$ cat src/rtl/tiny_cpu_pkg.sv
// Shared types and constants for the tiny CPU front end.
package tiny_cpu_pkg;

   typedef enum logic [1:0] {
      IDLE  = 2'd0,
      RD_HI = 2'd1,
      RD_LO = 2'd2,
      DONE  = 2'd3
   } fetch_state_t;

   localparam logic [15:0] NOP_INSTR = 16'h0000;
   localparam logic [15:0] PC_RESET  = 16'h0000;
   localparam logic [15:0] PC_STEP   = 16'd2;

   // Instructions are 16-bit aligned, so any jump target is forced even.
   function automatic logic [15:0] even_addr(input logic [15:0] addr);
      return addr & 16'hFFFE;
   endfunction

endpackage

$ cat src/rtl/fetch_watchdog.sv
// Per-byte wait timer for the fetch unit: a down-counter reloaded whenever
// the bus is not stalled, flagging the cycle in which the wait budget runs out.
module fetch_watchdog #(
   parameter int TIMEOUT_CYCLES = 255
) (
   input  logic clk_in,
   input  logic reset_n_in,
   input  logic wait_in,
   input  logic ack_in,
   output logic expired_out
);

   localparam int              CNT_W    = $clog2(TIMEOUT_CYCLES + 1);
   localparam logic [CNT_W-1:0] CNT_LOAD = CNT_W'(TIMEOUT_CYCLES);
   localparam logic [CNT_W-1:0] CNT_TC   = CNT_W'(1);

   logic [CNT_W-1:0] cnt_q;

   // Terminal count: this is the last stalled cycle the unit will tolerate.
   assign expired_out = wait_in && !ack_in && (cnt_q == CNT_TC);

   // Reload whenever no stall is in progress, otherwise count down.
   always_ff @(posedge clk_in or negedge reset_n_in) begin
      if (!reset_n_in) begin
         cnt_q <= CNT_LOAD;
      end else if (!wait_in || ack_in || expired_out) begin
         cnt_q <= CNT_LOAD;
      end else begin
         cnt_q <= cnt_q - CNT_W'(1);
      end
   end

endmodule

$ cat src/rtl/instr_fetch_unit.sv
// Instruction fetch unit: reads a 16-bit big-endian instruction as two byte
// reads from a byte-wide memory and hands it to the instruction register.
// Optional build macro FETCH_TIMEOUT_EN adds a per-byte ack timeout that
// delivers a NOP and sets a sticky error flag.
//
//   state | meaning
//   IDLE  | waiting for fetch_req_in; PC loads accepted directly
//   RD_HI | reading high byte at pc_out
//   RD_LO | reading low byte at pc_out+1 (request re-raised after a gap cycle)
//   DONE  | update PC (pending jump, direct jump or +2) and pulse IR write
module instr_fetch_unit
   import tiny_cpu_pkg::*;
#(
   parameter int TIMEOUT_CYCLES = 255
) (
   input  logic        clk_in,
   input  logic        reset_n_in,
   input  logic        fetch_req_in,
   input  logic        pc_load_en_in,
   input  logic [15:0] pc_load_data_in,
   output logic        mem_req_out,
   output logic [15:0] mem_addr_out,
   input  logic        mem_ack_in,
   input  logic [7:0]  mem_data_in,
   output logic        ir_write_en_out,
   output logic [15:0] ir_data_out,
   output logic [15:0] pc_out,
   output logic        busy_out,
   output logic        fetch_err_out
);

   fetch_state_t state_q, state_n;
   logic [15:0]  pc_q, pc_n;
   logic [15:0]  ir_q, ir_n;
   logic [15:0]  addr_q, addr_n;
   logic         req_q, req_n;
   logic         we_q, we_n;
   logic         pend_q, pend_n;
   logic [15:0]  pend_pc_q, pend_pc_n;
   logic [15:0]  load_tgt;
   logic         ack_seen;
   logic         wd_expired;

   assign load_tgt = even_addr(pc_load_data_in);
   // Only an ack answering a live request counts, so a lingering ack from
   // the previous byte cannot be captured twice.
   assign ack_seen = req_q && mem_ack_in;

`ifdef FETCH_TIMEOUT_EN
   logic wd_wait;
   logic err_q;

   assign wd_wait = req_q && ((state_q == RD_HI) || (state_q == RD_LO));

   fetch_watchdog #(
      .TIMEOUT_CYCLES(TIMEOUT_CYCLES)
   ) u_watchdog (
      .clk_in      (clk_in),
      .reset_n_in  (reset_n_in),
      .wait_in     (wd_wait),
      .ack_in      (mem_ack_in),
      .expired_out (wd_expired)
   );

   // Sticky error flag, cleared only by reset.
   always_ff @(posedge clk_in or negedge reset_n_in) begin
      if (!reset_n_in) begin
         err_q <= 1'b0;
      end else if (wd_expired) begin
         err_q <= 1'b1;
      end
   end

   assign fetch_err_out = err_q;
`else
   logic unused_timeout_cfg;

   assign unused_timeout_cfg = ^32'(TIMEOUT_CYCLES);
   assign wd_expired         = 1'b0;
   assign fetch_err_out      = 1'b0;
`endif

   // State and registered outputs.
   always_ff @(posedge clk_in or negedge reset_n_in) begin
      if (!reset_n_in) begin
         state_q   <= IDLE;
         pc_q      <= PC_RESET;
         ir_q      <= NOP_INSTR;
         addr_q    <= 16'h0000;
         req_q     <= 1'b0;
         we_q      <= 1'b0;
         pend_q    <= 1'b0;
         pend_pc_q <= PC_RESET;
      end else begin
         state_q   <= state_n;
         pc_q      <= pc_n;
         ir_q      <= ir_n;
         addr_q    <= addr_n;
         req_q     <= req_n;
         we_q      <= we_n;
         pend_q    <= pend_n;
         pend_pc_q <= pend_pc_n;
      end
   end

   // Next-state and next-output logic for the byte-read sequence.
   always_comb begin
      state_n   = state_q;
      pc_n      = pc_q;
      ir_n      = ir_q;
      addr_n    = addr_q;
      req_n     = req_q;
      we_n      = 1'b0;
      pend_n    = pend_q;
      pend_pc_n = pend_pc_q;

      case (state_q)
         IDLE: begin
            if (pc_load_en_in) begin
               pc_n = load_tgt;
            end
            if (fetch_req_in) begin
               state_n = RD_HI;
               req_n   = 1'b1;
               addr_n  = pc_load_en_in ? load_tgt : pc_q;
            end
         end

         RD_HI: begin
            if (pc_load_en_in) begin
               pend_n    = 1'b1;
               pend_pc_n = load_tgt;
            end
            if (ack_seen) begin
               ir_n[15:8] = mem_data_in;
               state_n    = RD_LO;
               req_n      = 1'b0;
               addr_n     = pc_q + 16'd1;
            end else if (wd_expired) begin
               ir_n    = NOP_INSTR;
               req_n   = 1'b0;
               state_n = DONE;
            end
         end

         RD_LO: begin
            if (pc_load_en_in) begin
               pend_n    = 1'b1;
               pend_pc_n = load_tgt;
            end
            if (!req_q) begin
               req_n = 1'b1;
            end else if (mem_ack_in) begin
               ir_n[7:0] = mem_data_in;
               state_n   = DONE;
               req_n     = 1'b0;
            end else if (wd_expired) begin
               ir_n    = NOP_INSTR;
               req_n   = 1'b0;
               state_n = DONE;
            end
         end

         DONE: begin
            state_n = IDLE;
            pend_n  = 1'b0;
            we_n    = !pend_q;
            if (pc_load_en_in) begin
               pc_n = load_tgt;
            end else if (pend_q) begin
               pc_n = pend_pc_q;
            end else begin
               pc_n = pc_q + PC_STEP;
            end
         end

         default: begin
            state_n = IDLE;
            req_n   = 1'b0;
         end
      endcase
   end

   assign mem_req_out     = req_q;
   assign mem_addr_out    = addr_q;
   assign ir_write_en_out = we_q;
   assign ir_data_out     = ir_q;
   assign pc_out          = pc_q;
   assign busy_out        = (state_q != IDLE);

endmodule

$ cat config.mk
export PLATFORM = asap7
export DESIGN_NAME = instr_fetch_unit
export DESIGN_NICKNAME = d
export VERILOG_FILES = /design/src/rtl/tiny_cpu_pkg.sv /design/src/rtl/fetch_watchdog.sv /design/src/rtl/instr_fetch_unit.sv
export SDC_FILE = /design/constraint.sdc
export NUM_CORES = 1
export LEC_CHECK = 0
export ABC_AREA = 1
export BUFFER_PORTS_ARGS = -buffer_cell BUFx2_ASAP7_75t_R
export CAP_MARGIN = 30
export CORE_UTILIZATION = 55
export CORNER = BC
export DETAILED_ROUTE_END_ITERATION = 8
export GPL_ROUTABILITY_DRIVEN = 1
export PLACE_DENSITY = 0.87
export SYNTH_ARGS = -nofsm -noshare
export SYNTH_HDL_FRONTEND = slang
export SYNTH_HIERARCHICAL = 1
export SYNTH_MINIMUM_KEEP_SIZE = 0
export SYNTH_SLANG_ARGS = --single-unit
$ cat constraint.sdc
# times in ps, capacitances in fF
create_clock -name clk_in -period 285 [get_ports clk_in]
set_input_delay 0 -clock clk_in [delete_from_list [all_inputs] [get_ports clk_in]]
set_output_delay 0 -clock clk_in [all_outputs]
set_load 5 [all_outputs]
==> impl_metrics.csv, run 1 <==
group,metric,value,unit
worst_hold_path,hold_path.class,"in -> reg",
die,placeableCoreArea,113.7,sq um
global_routing,globalRouteTotalUtil,12.03,%
setup_path,startpoint_type,"flip-flop",
drt,detail-route-antenna-nets,0,
worst_hold_path,whs_path_depth,6,
drt,num_vias,5422,
clock_tree,h-tree-depth,3,
setup_path,rr_worst_depth,6,
setup_path,startpoint,"state_q[0]$_DFFE_PN0P_",
setup_path,crit_fanout,12,
placement,dpl.cell_count,700,
timing,maxClockFrequency,4121,MHz
power,sequentialPowerShare,29.2,%
die,die_height,12.86,um
setup_path,critPathKind,"reg -> reg",
logic_synthesis,synthCells,495,
drt,avgViaCountPerCell,6.889,
drt,detailroute.wirelength.m4,224,um
cells_and_area,antenna_cells_inserted,0,
logic_synthesis,yosys_cell_types,35,
setup_path,cpMaxStageDelayCell,"DFFASRHQNx1",
power,clock_power_share,11.0,%
timing,tns,0,ps
timing,final_hold_viol_count,0,
global_routing,first_global_vias,5075,
setup_path,crit_family,"simple AND/OR/NAND/NOR gates",
clock_tree,clock_path_buffers,2,
logic_synthesis,postSynthRegisterBits,68,
timing,rsz0062_at_grt,"false",
die,floorplan.die_area,165.3,sq um
cells_and_area,nNetsFinal,734,
cells_and_area,multiInputGateArea,32.62,sq um
clock_tree,postCtsResizedCells,0,
power,cellLeakagePower,39.65,nW
setup_path,required,318,ps
global_routing,pin_count_of_the_biggest_net_entering_global_routing,43,
setup_path,worst_r2r_endpoint,"pend_pc_q[6]$_DFFE_PN0P_",
clock_tree,cts_root_buf,"BUFx4",
drt,detailedRoute.firstIterationViolations,119,
drt,routed-wl-m3,847,um
clock_tree,cts.sinks,68,
global_routing,grt_first_pass_wirelength,2527,um
cells_and_area,layout.cells.most_common,"BUFx2",
setup_path,cp_common_cell,"NOR2x2",
setup_path,worstSetupPathDepth,6,
power,combPwrFrac,59.9,%
timing,period_share,85.15,%
logic_synthesis,post-synth-top-area-cell,"DFFASRHQNx1",
power,power_switching,0.001265,W
placement,dpl.hpwl,1061,um
logic_synthesis,ys_seq_area_share,39.78,%
cells_and_area,layout.filler_cells,533,
die,initial_utilization,56.99,%
cells_and_area,regArea,25.78,sq um
cells_and_area,final_standard_cell_count_with_taps_included_and_fillers_excluded,787,
drt,route.detailed.wl_per_inst,2.043,um
setup_path,crit_path_cell_trace,"INVx2, NOR2x2, NOR2x2, NOR2x2, INVx2, AO22x1",
setup_path,ff2ff_setup_slack,42,ps
run,cap_viol_max_count,0,
drt,drcViolationCount,0,
drt,drt_first_pass_iters,4,
timing,report.final.setup_viol,0,
logic_synthesis,yosys.area.top_type_share,39.78,%
setup_path,critical_path.endpoint_type,"flip-flop",
setup_path,critical_path.n_buffers_inverters,2,
power,internal_power,0.001377,W
timing,slew_of_the_pin_with_the_lowest_slew_margin,117.5,ps
setup_path,timing.critical_path.arrival,276,ps
run_status,status,"completed",
die,dieWidth,12.86,um
clock_tree,path_clk_slew,17,ps
clock_tree,cts_tree,"built",
clock_tree,tritoncts.num_buffers,9,
power,swShare,47.89,%
cells_and_area,layout_common_cells,"152 x BUFx2, 80 x INVx1, 68 x DFFASRHQNx1, 68 x TIEHIx1, 53 x AO21x1",
drt,topRoutingLayerUsed,"M5",
drt,postRouteWirelength,1608,um
cells_and_area,drive_above_1_share,36.67,%
timing,relSlewSlack,63.28,%
placement,place_congestion,0.5923,
logic_synthesis,synth_warnings,32,
setup_path,crit_path_max_incr_delay,67,ps
die,placement_row_count,39,
placement,io_buffers,78,
setup_path,endpoint,"pend_pc_q[6]$_DFFE_PN0P_",
cells_and_area,syn_to_final_growth,25.62,%
power,irDropWorstVdd,12.47,mV
setup_path,regToRegStartpoint,"state_q[0]$_DFFE_PN0P_",
logic_synthesis,netlist_top_cells_area,"DFFASRHQNx1 40%, AO21x1 7.2%, INVx1 5.4%, AOI21x1 5.2%, AND2x2 5.1%",
global_routing,congestion_overflow_gr,0,
timing,timing.clock.skew,3.633,ps
timing,timing.final.max_slew_violations,0,
drt,wl_m2,474,um
logic_synthesis,synth_area,64.81,sq um
logic_synthesis,post_synthesis_area_per_instance,0.1309,sq um
timing,layout_min_cycle_time,242.7,ps
power,power_density_relative_to_cell_area,32450,nW/um^2
die,ioPinCount,81,
clock_tree,insertion_delay,48,ps
==> metal layers <==
layer	track usage, %	vias up
M1	-	1950
M5	3.343	0
M6	0	0
M3	26.37	516
M4	3.770	83
M7	0	-
M2	25.03	2873
==> worst reg2reg max path: stages (launching register included) <==
cell and delay (ps):
DFFASRHQNx1 67, INVx2 25, NOR2x2 26, NOR2x2 33, NOR2x2 30, INVx2 25, AO22x1 21
==> synth_stat cells <==
cell type    number
AOI22x1          10
TIEHIx1           1
XOR2x1            3
AOI221x1          2
OA22x2            1
BUFx2            13
BUFx6f            4
TIELOx1           1
OA211x2           6
INVx4             1
XNOR2x2           1
OAI22x1           8
XOR2x2            4
AO21x1           53
AOI21x1          29
AND4x1            2
NAND3x1           2
AND2x4            1
NOR2x1           30
AO221x1           2
DFFASRHQNx1      68
OAI21x1          21
INVx3             1
INVx1            80
BUFx4f            1
OA21x2           16
NOR2x2            9
AND2x2           38
AO22x1           12
AND3x1           22
INVx2             7
BUFx3             7
NAND2x2           3
OR3x1             1
NAND2x1          35
==> area by class of cell <==
cell class	count	area share, %
multi-input cells	311	40.06
flip-flops and latches	68	31.66
repair buffers	157	14.47
inverters	89	4.996
tie cells	69	3.707
well taps	78	2.794
clock buffers	15	2.310
==> power by group through the flow <==
stage | logic, W | clock network [W] | registers, W
after detailed placement | 0.00153 | 0 | 0.000774
after floorplan | 0.00134 | 0 | 0.000731
after global routing | 0.00164 | 0.000301 | 0.000777
after CTS | 0.00156 | 0.000288 | 0.000765
final | 0.00158 | 0.000290 | 0.000770
after global placement | 0.00151 | 0 | 0.000770
==> worst min path at each step <==
stage	from	to	slack, ps
3_3_place_gp	fetch_req_in	state_q[0]$_DFFE_PN0P_	20
4_1_cts	pc_load_data_in[13]	pc_out[13]$_DFFE_PN0P_	2
5_1_grt	pc_load_data_in[13]	pc_out[13]$_DFFE_PN0P_	2
2_1_floorplan	reset_n_in	ir_data_out[0]$_DFFE_PN0P_	-17
3_5_place_dp	reset_n_in	pc_out[1]$_DFFE_PN0P_	16
6_report	pc_load_data_in[13]	pc_out[13]$_DFFE_PN0P_	4
==> flip-flops by register name, indices dropped and copies added (netlist names) <==
signal and count:
pend_pc_q 15, pend_q 1, mem_addr_out 16, mem_req_out 1
state_q 2, ir_write_en_out 1, pc_out 16, ir_data_out 16
==> kinds of logic (layout without fill, tap and decap cells) <==
kind of cell           count (synthesis)  in the layout  synth area share (%)
AND/OR/NAND/NOR                      143            143                 20.74
buffers and inverters                114            261                 9.764
other                                  2             69                0.1350
XOR/XNOR                               8              8                 2.047
flip-flops                            68             68                 39.78
AO/OA/AOI/OAI                        160            160                 27.54
==> timing repair <==
action / 4_1_cts / 5_1_grt
setup buffers: 0 / 0
hold endpoints to repair: 80 / 0
hold buffers: 72 / 0
==> stage by stage <==
stage | hold slack (ps) | utilization [%] | worst slack, ps | area, sq um | power, W
finish | 3.674 | 71.59 | 42.32 | 81.41 | 0.002642
global route | 2.402 | 71.59 | 38.06 | 81.41 | 0.002715
CTS | 2.380 | 71.59 | 51.54 | 81.41 | 0.002615
detailed placement | 16.09 | 65.32 | 55.83 | 74.29 | 0.002305
global placement | 19.85 | 65.04 | 59.18 | 73.96 | 0.002281
floorplan | -16.90 | - | 100.4 | 67.74 | 0.002067
(Power assumes the default switching activity.)
==> inputs of run 2 (changes only) <==
- ABC_AREA: 1 -> not set
- clock period: 285 -> 227 ps (I/O delays scaled with it)
==> impl_metrics.csv, run 2 <==
group,metric,value,unit
cells_and_area,layout_common_cells,"185 x BUFx2, 69 x AO21x1, 68 x DFFASRHQNx1, 68 x TIEHIx1, 64 x INVx1",
clock_tree,cts_root_buf,"BUFx2",
logic_synthesis,post_synthesis_area_per_instance,0.1328,sq um
die,dieWidth,12.56,um
die,die_height,12.56,um
timing,maxClockFrequency,4528,MHz
placement,dpl.cell_count,675,
logic_synthesis,synth_top_flop_cell,"DFFASRHQNx1",
cells_and_area,layout.cells.most_common,"BUFx2",
die,placement_row_count,38,
setup_path,timing.critical_path.arrival,255,ps
timing,report.final.setup_viol,0,
cells_and_area,layout.filler_cells,510,
timing,period_share,97.29,%
timing,rsz0062_at_grt,"false",
placement,io_buffers,78,
die,ioPinCount,81,
cells_and_area,drive_above_1_share,39.66,%
clock_tree,cts.sinks,68,
setup_path,startpoint_type,"flip-flop",
timing,timing.clock.skew,4.128,ps
logic_synthesis,ys_async_sr_fraction,100.0,%
cells_and_area,antenna_cells_inserted,0,
run,cap_viol_max_count,0,
drt,drt_first_pass_iters,4,
logic_synthesis,post-synth-top-count-cell,"AO21x1",
worst_hold_path,hold_path.class,"in -> reg",
cells_and_area,nNetsFinal,736,
logic_synthesis,yosys.area.top_type_share,42.03,%
setup_path,critical_path.endpoint_type,"flip-flop",
global_routing,pin_count_of_the_biggest_net_entering_global_routing,45,
die,floorplan.die_area,157.8,sq um
worst_hold_path,worst_min_path_start,"mem_data_in[7]",
logic_synthesis,synth_area,61.34,sq um
logic_synthesis,post_synth_and_or_nand_nor_area_fraction,17.19,%
timing,slew_of_the_pin_with_the_lowest_slew_margin,88.02,ps
drt,avgViaCountPerCell,6.861,
global_routing,globalRouteTotalUtil,11.69,%
setup_path,crit_fanout,16,
cells_and_area,final_standard_cell_count_with_taps_included_and_fillers_excluded,787,
global_routing,congestion_overflow_gr,0,
logic_synthesis,synth_warnings,32,
logic_synthesis,synthCells,462,
setup_path,required,261,ps
drt,route.detailed.wl_per_inst,1.921,um
power,cellLeakagePower,38.58,nW
drt,postRouteWirelength,1512,um
logic_synthesis,post_synth_fa_ha_maj_area_fraction,0,%
global_routing,grt_first_pass_wirelength,2431,um
drt,num_vias,5400,
logic_synthesis,ys_seq_area_share,42.03,%
placement,place_congestion,0.6165,
logic_synthesis,postSynthRegisterBits,68,
logic_synthesis,synth_comb_area_leader,"compound AO/OA/AOI/OAI gates",
drt,detailedRoute.firstIterationViolations,135,
die,initial_utilization,56.77,%
cells_and_area,regArea,25.78,sq um
logic_synthesis,yosys_cell_types,36,
logic_synthesis,synth_xor_xnor_area_share,2.211,%
placement,dpl.hpwl,1057,um
power,irDropWorstVdd,20.21,mV
cells_and_area,syn_to_final_growth,31.61,%
global_routing,first_global_vias,4915,
clock_tree,tritoncts.num_buffers,9,
drt,detail-route-antenna-nets,0,
cells_and_area,multiInputGateArea,30.03,sq um
logic_synthesis,netlist_top_cells_area,"DFFASRHQNx1 42%, AO21x1 9.8%, NOR2x1 4.8%, INVx1 4.6%, OA21x2 4.2%",
logic_synthesis,post-synth-top-area-cell,"DFFASRHQNx1",
logic_synthesis,synth_commonest_cells,"69 x AO21x1, 68 x DFFASRHQNx1, 64 x INVx1",
clock_tree,postCtsResizedCells,0,
timing,timing.final.max_slew_violations,0,
die,placeableCoreArea,108.0,sq um
setup_path,startpoint,"state_q[1]$_DFFE_PN0P_",
clock_tree,insertion_delay,47,ps
timing,final_hold_viol_count,0,
setup_path,ff2ff_setup_slack,6,ps
timing,hold_ws,1.445,ps
setup_path,critPathKind,"reg -> reg",
clock_tree,clock_path_buffers,2,
logic_synthesis,synth-compound-area-share,29.57,%
clock_tree,cts_tree,"built",
drt,drcViolationCount,0,
setup_path,regToRegStartpoint,"state_q[1]$_DFFE_PN0P_",
timing,layout_min_cycle_time,220.8,ps
timing,relSlewSlack,72.49,%
run_status,status,"completed",
clock_tree,h-tree-depth,3,
power,power_density_relative_to_cell_area,42730,nW/um^2
timing,tns,0,ps
clock_tree,path_clk_slew,26,ps
run 2: cell count changes after synthesis, sizes merged, moves of 10 or more:
cell	delta
AND2	-24
AND3	-10
AO21	+16
AOI21	-21
NAND2	-16
AO32	+18
OR3	+11
INV	-24
run 2: final cells by class:
class | count | share of cell area (%)
multi-input cells | 293 | 37.20
flip-flops and latches | 68 | 31.93
repair buffers | 201 | 19.13
tie cells | 69 | 3.738
inverters | 65 | 3.540
well taps | 76 | 2.745
clock buffers | 12 | 1.409
clock inverters | 3 | 0.3070
run 2: routing by layer:
metal  routed length, um  global-route usage (%)  vias up
M3                   731                   22.55      539
M2                   471                   27.73     2791
M6                     0                       0        0
M1                     -                       -     1998
M7                     0                       0        -
M5                    56                   3.715        0
M4                   253                   3.600       72
run 2: metrics by stage:
step                      cell area, sq um  util [%]  setup WS, ps  power (W)
after global placement               71.95     66.60         22.03   0.002982
final                                80.73     74.72         6.161   0.003450
after CTS                            80.29     74.32         12.00   0.003422
after detailed placement             72.27     66.90         20.33   0.003017
after floorplan                      64.27         -         19.40   0.002620
after global routing                 80.73     74.72         3.027   0.003557
run 2: cell families after synthesis:
family	Yosys count
other cells	2
simple gates	117
xor+xnor	8
compound gates	168
flops	68
buf+inv	99
run 2: what timing repair did:
item	CTS	global route
hold buffers	91	6
endpoints found under the hold margin	96	6
setup endpoints to repair	0	0
setup buffers	0	0
run 2: report_power, final:
part,internal [W],switching (W),leakage [nW],total (W)
clock network,0.000116,0.000166,0.995,0.000282
logic,0.000989,0.00123,29.6,0.00221
registers,0.000787,0.000167,7.94,0.000954
run 2: worst paths after layout:
kind	end	cells past startpoint
worst max-delay path	pend_pc_q[10]$_DFFE_PN0P_	7
worst min register to register	mem_addr_out[10]$_DFFE_PN0P_	1
worst max register to register	pend_pc_q[10]$_DFFE_PN0P_	7
min in group asynchronous	pc_out[11]$_DFFE_PN0P_	6
max in group asynchronous	pc_out[5]$_DFFE_PN0P_	6
worst min-delay path	ir_data_out[7]$_DFFE_PN0P_	5
run 2: critical path, stage by stage, from the launching register on:
cell and delay [ps]:
DFFASRHQNx1 57, BUFx3 32, XOR2x2 29, AND2x2 25, BUFx3 26, NOR2x1 9, AO21x1 12, BUFx2 13
==> inputs of run 3 (changes only) <==
- CORE_UTILIZATION: 55 -> 57
- PLACE_DENSITY: 0.87 -> 0.9
==> impl_metrics.csv, run 3 (synthesized netlist as in run 2, its figures left out) <==
group,metric,value,unit
timing,report.final.setup_viol,0,
global_routing,globalRouteTotalUtil,12.37,%
die,placement_row_count,38,
timing,hold_ws,1.246,ps
global_routing,congestion_overflow_gr,0,
timing,period_share,98.00,%
power,power_density_relative_to_cell_area,42990,nW/um^2
cells_and_area,syn_to_final_growth,31.45,%
global_routing,grt_first_pass_wirelength,2414,um
clock_tree,tritoncts.num_buffers,9,
setup_path,critical_path.endpoint_type,"flip-flop",
setup_path,critPathKind,"reg -> reg",
clock_tree,cts_root_buf,"BUFx2",
drt,drt_first_pass_iters,4,
placement,io_buffers,78,
drt,wl_m2,466,um
setup_path,endpoint,"mem_addr_out[9]$_DFFE_PN0P_",
clock_tree,insertion_delay,48,ps
drt,route.detailed.wl_per_inst,1.952,um
drt,detailedRoute.firstIterationViolations,158,
drt,avgViaCountPerCell,7.044,
cells_and_area,finish.utilization,76.19,%
die,die_height,12.37,um
setup_path,regToRegStartpoint,"pc_out[5]$_DFFE_PN0P_",
placement,dpl_cell_area,72.04,sq um
setup_path,startpoint_type,"flip-flop",
timing,relSlewSlack,66.52,%
setup_path,worst_r2r_endpoint,"mem_addr_out[9]$_DFFE_PN0P_",
setup_path,required,262,ps
drt,drcViolationCount,0,
power,cellLeakagePower,38.35,nW
clock_tree,path_clk_slew,26,ps
drt,detail-route-antenna-nets,0,
timing,timing.final.max_slew_violations,0,
setup_path,startpoint,"pc_out[5]$_DFFE_PN0P_",
clock_tree,cts_tree,"built",
timing,maxClockFrequency,4495,MHz
clock_tree,clock_path_buffers,2,
worst_hold_path,hold_path.class,"in -> reg",
die,floorplan.die_area,153.1,sq um
clock_tree,post_cts.repair.setup_buffers,0,
setup_path,timing.critical_path.arrival,257,ps
timing,tns,0,ps
cells_and_area,nNetsFinal,737,
cells_and_area,layout.cells.most_common,"BUFx2",
cells_and_area,drive_above_1_share,39.83,%
setup_path,crit_fanout,9,
drt,postRouteWirelength,1540,um
power,irDropWorstVdd,16.47,mV
setup_path,rr_worst_depth,6,
timing,final_hold_viol_count,0,
placement,dpl.hpwl,1053,um
placement,place_congestion,0.6117,
run_status,status,"completed",
drt,detailroute.wirelength.m4,243,um
timing,layout_min_cycle_time,222.5,ps
clock_tree,h-tree-depth,3,
cells_and_area,layout_common_cells,"187 x BUFx2, 69 x AO21x1, 68 x DFFASRHQNx1, 68 x TIEHIx1, 64 x INVx1",
die,dieWidth,12.37,um
global_routing,first_global_vias,4977,
timing,timing.clock.skew,3.744,ps
timing,rsz0062_at_grt,"false",
die,placeableCoreArea,105.8,sq um
cells_and_area,final_area,80.63,sq um
global_routing,pin_count_of_the_biggest_net_entering_global_routing,39,
die,ioPinCount,81,
drt,num_vias,5558,
die,initial_utilization,57.96,%
cells_and_area,antenna_cells_inserted,0,
drt,routed-wl-m3,764,um
clock_tree,cts.sinks,68,
setup_path,ff2ff_setup_slack,5,ps
run,cap_viol_max_count,0,
timing,slew_of_the_pin_with_the_lowest_slew_margin,107.1,ps
-- run 3: timing repair --
action / 4_1_cts / 5_1_grt
gates resized for setup: 0 / 0
hold buffers: 91 / 7
hold endpoints to repair: 91 / 12
-- run 3: how the worst min path moves through the flow --
stage	startpoint	slack, ps	depth (start not counted)	end
6_report	pc_load_data_in[10]	1	5	pend_pc_q[10]$_DFFE_PN0P_
5_1_grt	mem_data_in[7]	0.3	5	ir_data_out[7]$_DFFE_PN0P_
4_1_cts	pc_load_data_in[15]	0.09	5	pc_out[15]$_DFFE_PN0P_
3_5_place_dp	pc_load_data_in[4]	16	2	pend_pc_q[4]$_DFFE_PN0P_
3_3_place_gp	pc_load_data_in[4]	16	2	pend_pc_q[4]$_DFFE_PN0P_
2_1_floorplan	reset_n_in	-17	0	ir_data_out[0]$_DFFE_PN0P_
-- run 3: cell type report --
type                       instances  area [sq um]
clock buffer                      13         1.210
sequential                        68         25.78
timing repair buffer             202         15.28
tap                               76         2.216
tie                               69         3.018
fill                             477         25.19
multi-input combinational        293         30.03
clock inverter                     3        0.2333
inverter                          65         2.858
-- run 3: power by group --
| group | switching [W] | internal (W) | leakage (nW) | total [W] |
|---|---|---|---|---|
| registers | 0.000156 | 0.000787 | 7.94 | 0.000943 |
| clock network | 0.000167 | 0.000121 | 1.02 | 0.000288 |
| logic | 0.00124 | 0.000992 | 29.4 | 0.00223 |
| total | 0.00157 | 0.00190 | 38.4 | 0.00347 |
-- run 3: layer usage --
metal	GRT usage (%)	part of all wire, %
M2	26.99	30
M3	25.76	50
M4	3.684	16
M5	4.192	4.2
M6	0	0
M7	0	0
-- run 3: worst max-delay path, cell delays in order, from the launching register on --
cell	delay, ps
DFFASRHQNx1	47
OR5x1	55
BUFx3	27
OR3x1	25
XNOR2x2	24
AND2x2	15
OA22x2	15
-- run 3: metrics by stage --
stage          total power [W]  worst slack, ps  instances
2_1_floorplan         0.002620            19.40        529
3_3_place_gp          0.002982            17.15        675
3_5_place_dp          0.003015            12.53        675
4_1_cts               0.003429            7.402        782
5_1_grt               0.003561            2.249        789
6_report              0.003466            4.544        789
